$ cat config.mk
export PLATFORM = asap7
export DESIGN_NAME = pal_rr_scheduler
export DESIGN_NICKNAME = d
export VERILOG_FILES = /design/src/rtl/pal_rr_scheduler.sv
export SDC_FILE = /design/constraint.sdc
export NUM_CORES = 1
export LEC_CHECK = 0
export ABC_AREA = 1
export BUFFER_PORTS_ARGS = -buffer_cell BUFx2_ASAP7_75t_R
export CORE_UTILIZATION = 47
export CORNER = TC
export DETAILED_ROUTE_END_ITERATION = 10
export PLACE_DENSITY = 0.77
export SYNTH_ARGS = -nofsm -noshare
export SYNTH_HDL_FRONTEND = slang
export SYNTH_SLANG_ARGS = --single-unit
$ cat constraint.sdc
# times in ps, capacitances in fF
create_clock -name i_clk -period 520 [get_ports i_clk]
set_clock_uncertainty 20 [all_clocks]
set_input_delay 156 -clock i_clk [delete_from_list [all_inputs] [get_ports i_clk]]
set_output_delay 156 -clock i_clk [all_outputs]
set_load 1 [all_outputs]
$ cat src/rtl/pal_rr_scheduler.sv
`default_nettype none
// ============================================================================
// Module   : pal_rr_scheduler
// Purpose  : Round-robin sharing of one fixed-latency datapath among N_REQ
//            requesters, with owner tracking and result routing.
// Revision : 1.0
// ============================================================================
module pal_rr_scheduler #(
    parameter int N_REQ   = 4,
    parameter int W_DATA  = 32,
    parameter int DP_LAT  = 3,
    parameter int MAX_OUT = 4
) (
    input  logic                    i_clk,
    input  logic                    resetn,
    input  logic                    i_en,
    input  logic                    i_flush,
    input  logic [N_REQ-1:0]        i_req_valid,
    output logic [N_REQ-1:0]        o_req_ready,
    input  logic [N_REQ*W_DATA-1:0] i_req_a,
    input  logic [N_REQ*W_DATA-1:0] i_req_b,
    output logic                    o_dp_valid,
    output logic [W_DATA-1:0]       o_dp_a,
    output logic [W_DATA-1:0]       o_dp_b,
    input  logic                    i_dp_valid,
    input  logic [W_DATA-1:0]       i_dp_result,
    output logic [N_REQ-1:0]        o_rsp_valid,
    output logic [W_DATA-1:0]       o_rsp_data,
    output logic                    o_busy,
    output logic [1:0]              o_state,
    output logic                    o_err
);
    localparam int c_PW = (N_REQ > 1) ? $clog2(N_REQ) : 1;
    localparam int c_JW = c_PW + 1;
    localparam int c_CW = $clog2(MAX_OUT + 1);
    localparam int c_TP = DP_LAT + 1;
    localparam logic [c_JW-1:0] c_NREQ_J = c_JW'(N_REQ);
    localparam logic [c_PW-1:0] c_LAST   = c_PW'(N_REQ - 1);
    localparam logic [c_CW-1:0] c_MAX    = c_CW'(MAX_OUT);

    typedef enum logic [1:0] {
        S_IDLE  = 2'd0,
        S_RUN   = 2'd1,
        S_DRAIN = 2'd2
    } state_t;

    state_t                    r_state;
    state_t                    w_state_nxt;
    logic [c_PW-1:0]           r_ptr;
    logic [c_CW-1:0]           r_cnt;
    logic [c_TP-1:0]           r_tag_v;
    logic [c_TP-1:0][c_PW-1:0] r_tag_idx;
    logic                      r_dp_valid;
    logic [W_DATA-1:0]         r_dp_a;
    logic [W_DATA-1:0]         r_dp_b;
    logic [N_REQ-1:0]          r_rsp_valid;
    logic [W_DATA-1:0]         r_rsp_data;
    logic                      r_err;

    logic [W_DATA-1:0]         w_a_arr [N_REQ];
    logic [W_DATA-1:0]         w_b_arr [N_REQ];
    logic                      w_found;
    logic [c_PW-1:0]           w_win;
    logic [c_JW-1:0]           w_j;
    logic                      w_grant_ok;
    logic                      w_hs;
    logic                      w_head_v;
    logic [c_PW-1:0]           w_head_idx;
    logic                      w_rsp_take;
    logic [N_REQ-1:0]          w_ready;
    logic [N_REQ-1:0]          w_rsp_oh;

    for (genvar k = 0; k < N_REQ; k++) begin : g_unpack
        assign w_a_arr[k] = i_req_a[k*W_DATA +: W_DATA];
        assign w_b_arr[k] = i_req_b[k*W_DATA +: W_DATA];
    end

    // First valid requester at or above the pointer, wrapping modulo N_REQ.
    always_comb begin
        w_found = 1'b0;
        w_win   = '0;
        w_j     = '0;
        for (int i = 0; i < N_REQ; i++) begin
            w_j = {1'b0, r_ptr} + c_JW'(i);
            if (w_j >= c_NREQ_J) begin
                w_j = w_j - c_NREQ_J;
            end
            if (!w_found && i_req_valid[w_j[c_PW-1:0]]) begin
                w_found = 1'b1;
                w_win   = w_j[c_PW-1:0];
            end
        end
    end

    assign w_grant_ok = (r_state == S_RUN) && (r_cnt < c_MAX);
    assign w_hs       = w_grant_ok && w_found;
    assign w_head_v   = r_tag_v[c_TP-1];
    assign w_head_idx = r_tag_idx[c_TP-1];
    assign w_rsp_take = i_dp_valid && w_head_v;

    always_comb begin
        w_ready  = '0;
        w_rsp_oh = '0;
        if (w_hs) begin
            w_ready[w_win] = 1'b1;
        end
        w_rsp_oh[w_head_idx] = 1'b1;
    end

    always_comb begin
        w_state_nxt = r_state;
        case (r_state)
            S_IDLE:  if (i_en && !i_flush) w_state_nxt = S_RUN;
            S_RUN:   if (!i_en || i_flush) w_state_nxt = S_DRAIN;
            S_DRAIN: if (!i_flush && (r_cnt == '0) && (r_tag_v == '0)) w_state_nxt = S_IDLE;
            default: w_state_nxt = S_IDLE;
        endcase
    end

    always_ff @(posedge i_clk or negedge resetn) begin
        if (!resetn) begin
            r_state     <= S_IDLE;
            r_ptr       <= '0;
            r_cnt       <= '0;
            r_tag_v     <= '0;
            r_tag_idx   <= '0;
            r_dp_valid  <= 1'b0;
            r_dp_a      <= '0;
            r_dp_b      <= '0;
            r_rsp_valid <= '0;
            r_rsp_data  <= '0;
            r_err       <= 1'b0;
        end else begin
            r_state <= w_state_nxt;
            if (w_hs) begin
                r_ptr  <= (w_win == c_LAST) ? '0 : w_win + 1'b1;
                r_dp_a <= w_a_arr[w_win];
                r_dp_b <= w_b_arr[w_win];
            end
            // The head entry retires whether or not its result actually arrived.
            case ({w_hs, w_head_v})
                2'b10:   r_cnt <= r_cnt + 1'b1;
                2'b01:   r_cnt <= r_cnt - 1'b1;
                default: r_cnt <= r_cnt;
            endcase
            r_tag_v     <= {r_tag_v[c_TP-2:0], w_hs};
            r_tag_idx   <= {r_tag_idx[c_TP-2:0], w_win};
            r_dp_valid  <= w_hs;
            r_rsp_valid <= w_rsp_take ? w_rsp_oh : '0;
            if (w_rsp_take) begin
                r_rsp_data <= i_dp_result;
            end
            if (i_dp_valid != w_head_v) begin
                r_err <= 1'b1;
            end
        end
    end

    assign o_req_ready = w_ready;
    assign o_dp_valid  = r_dp_valid;
    assign o_dp_a      = r_dp_a;
    assign o_dp_b      = r_dp_b;
    assign o_rsp_valid = r_rsp_valid;
    assign o_rsp_data  = r_rsp_data;
    assign o_busy      = (r_state != S_IDLE) || (r_cnt != '0);
    assign o_state     = r_state;
    assign o_err       = r_err;

endmodule
`default_nettype wire

==> key figures <==
Status
  • Status: finished, violations left
  • Failing checks: setup timing

Detailed routing
  • Vias/cell: 6.48
  • Initial DRC Count: 203
  • Via count: ~12k
  • Routed length per instance: 1.94 um
  • 1st-pass router iterations: 4
  • DR DRC count: 0
  • Routed Antenna Nets: 0
  • Total wire length: 3.56 mm

Yosys
  • Ys Warns: 1
  • Synth Flop Type: DFFASRHQNx1
  • Top cells by count, synth: AOI21x1, INVx1, DFFASRHQNx1
  • Synth Area per Inst: 0.116 um2
  • Synth area leaders: DFFASRHQNx1, AOI21x1, INVx1
  • Synthesized instance count: 1190
  • Synth area leader: DFFASRHQNx1
  • Synthesized area: about 140 um2
  • Ys async rst share: 100%
  • Most frequent cell after synthesis: AOI21x1
  • Cell variety after synth: 26
  • Post-synth top area share: 32.9%
  • Post-synthesis sequential area ratio: 32.9%
  • FF+latch count, synth: 120

Die
  • Initial Util: approximately 48%
  • Height of the die: between 15 and 20 um
  • Total core area: 290 um2
  • Die extent in x: 19.1 um
  • Row count: 63
  • Boundary Pins: 406
  • Total Die Area: 366 um2

Cells and area
  • Design Area, Final: 181 um2
  • Area of the multi-input gates: 74.4 um2
  • Diode count: 0
  • Core Util, Final: 62.3%
  • # fillers: 1643
  • Register Area: 45.5 um2
  • Fraction of layout cells with a size suffix above 1: approximately a third
  • Nets: a little under 2k
  • Synthesis-to-finish area growth: 31.1%

Timing
  • Worst Tran Pin Value: 274 ps
  • Slew Limit Fails: 0
  • Final setup vio count: 4
  • Final min period: 551 ps
  • Final Hold Viols: 0
  • Final worst-path cycle share: 106%
  • Slew margin rel.: 14.4%
  • PnR worst setup slack: -30.8 ps
  • Fmax achieved: around 1800 MHz
  • RSZ-0062 raised after global routing: true

Global routing
  • First-pass GRT wire length: about 5.5 mm
  • Vias in the first global route: 11.1k
  • Gr ovfl total: 0
  • GRT Total Usage: 11.6%
  • Largest net degree at the start of global routing: 121

Worst setup path
  • R2r startpoint: r_ptr[0]
  • Worst setup SP type: register
  • Critical path arrival: 375 ps
  • Setup CP Type: reg -> out
  • Worst path required time: about 340 ps
  • CP max FO: 7
  • Critical Path End Type: output port
  • Setup slack, reg-to-reg: around 27 ps
  • Reg2reg end: o_dp_a[4]
  • Reg2Reg Depth: 14

CTS
  • Clk root buf: BUFx4
  • CTS buffer count: 17
  • Hold_buf cts: 0
  • H-tree depth: 4
  • CTS Buffer Depth: 2
  • # clock sinks: 120
  • TritonCTS clock tree: built
  • Worst-path clk slew: 18 ps
  • Clk Latency, worst-skew pair: roughly 84 ps

Job
  • Max_cap viols: 0

Place
  • DPL Wire Length: 2.73 mm
  • Placed cell areas: 173 um2
  • IO buf count: 405
  • Routability cong.: 0.569

Power
  • PwrDens: 3770 nW/um2
  • Leak: between 150 and 200 nW
  • Peak supply drop: 2.08 mV

Min path
  • Path category of the worst min-delay check: reg -> reg
  • Hold Crit Depth: 1
  • Hold Path Sink: r_tag_idx[5]
  • Hold path start: r_tag_idx[3]
## area by class of cell
class                           instances  area share, %
Multi-Input combinational cell        727           41.1
Sequential cell                       120           25.1
Timing Repair Buffer                  450           19.0
Inverter                              254           6.20
Tie cell                              120           2.90
Tap cell                              126           2.03
Clock buffer                           17           1.86
Clock inverter                         15           1.79
## what timing repair did
action,CTS,global route
endpoints found under the setup margin,4,4
pin swaps,13,8
hold endpoints to repair,0,0
gates resized for setup,9,3
setup buffers,8,2
## cells by family (layout without fill, tap and decap cells)
| kind of cell | count (synthesis) | after routing | share of synthesized area, % |
|---|---|---|---|
| AOI/OAI and AO/OA | 369 | 369 | 30.5 |
| and+or+nand+nor | 353 | 353 | 22.5 |
| DFF | 120 | 120 | 32.9 |
| xor gates and xnor gates | 5 | 5 | 0.581 |
| buffers and inverters | 342 | 736 | 13.5 |
| other | 1 | 120 | 0.0317 |
## state kept, by name, indices dropped and copies added, names as in the netlist
signal,cells
o_dp_a,32
o_dp_b,32
o_rsp_data,32
r_tag_idx,6
o_rsp_valid,4
r_tag_v,4
r_cnt,3
o_state,2
r_ptr,2
w_head_idx,2
o_err,1
## routing by layer
metal / up-vias / wire length [um] / global-route usage, %
M7: - / 0 / 0
M5: 0 / 229 / 4.29
M2: 6103 / 1190 / 26.0
M3: 916 / 1610 / 21.8
M4: 236 / 525 / 5.40
M6: 0 / 0 / 0
M1: 4599 / - / -
## cells in the final DEF (no fill, tap or decap)
cell and count:
XOR2x2 2, INVx8 2, AO21x1 34, TIEHIx1 120, INVx1 249, OA21x2 1, INVx6 2, OR2x2 2
NAND2x2 6, NOR2x1 78, OR4x1 1, AO22x1 2, AND2x2 70, DFFASRHQNx1 120, XNOR2x2 3, INVx3 3
OAI21x1 70, BUFx6f 9, NAND3x1 1, OR3x1 3, BUFx10 18, BUFx3 39, AOI21x1 262, AND3x1 104
CKINVDCx6p67 4, BUFx4 1, AND2x4 2, BUFx2 400, NOR2x2 2, INVx4 4, NAND2x1 84, CKINVDCx5p33 1
CKINVDCx8 2, INVx2 2
## worst max-delay path by stage
stage / start / endpoint / slack (ps) / cells after the start
finish: r_ptr[0] / o_req_ready[3] / -31 / 14
global route: r_ptr[0] / o_req_ready[3] / -49 / 14
CTS: r_ptr[0] / o_req_ready[0] / -34 / 12
detailed placement: i_req_valid[0] / o_req_ready[0] / -27 / 12
global placement: i_req_valid[0] / o_req_ready[0] / -22 / 12
floorplan: i_req_valid[3] / o_req_ready[3] / -11 / 12
## power breakdown
part	internal (mW)	switching, mW	total [mW]
logic	0.0705	0.0994	0.170
clock network	0.156	0.150	0.306
registers	0.205	0.00158	0.206
## per-stage QoR
step	hold WS (ps)	total power, mW	setup TNS [ps]	setup WS, ps	cells
finish	22.2	0.682	-121	-30.8	1829
global route	23.8	0.703	-190	-49.1	1829
CTS	22.3	0.684	-129	-34.1	1827
detailed placement	26.9	0.379	-307	-26.5	1787
global placement	27.2	0.377	-124	-21.6	1787
floorplan	26.6	0.324	-25.1	-11.1	1309
## critical path, stage by stage, from the launching register on
cell and delay [ps]:
DFFASRHQNx1 61, BUFx6f 27, BUFx6f 19, NAND2x2 12, INVx2 12, NOR2x1 17, NAND2x1 13, NAND2x1 15
NAND2x1 12, NAND2x1 20, NAND2x2 15, BUFx6f 21, INVx3 6, AND3x1 22, BUFx3 18
No activity file was read; power rests on OpenSTA's default activity.
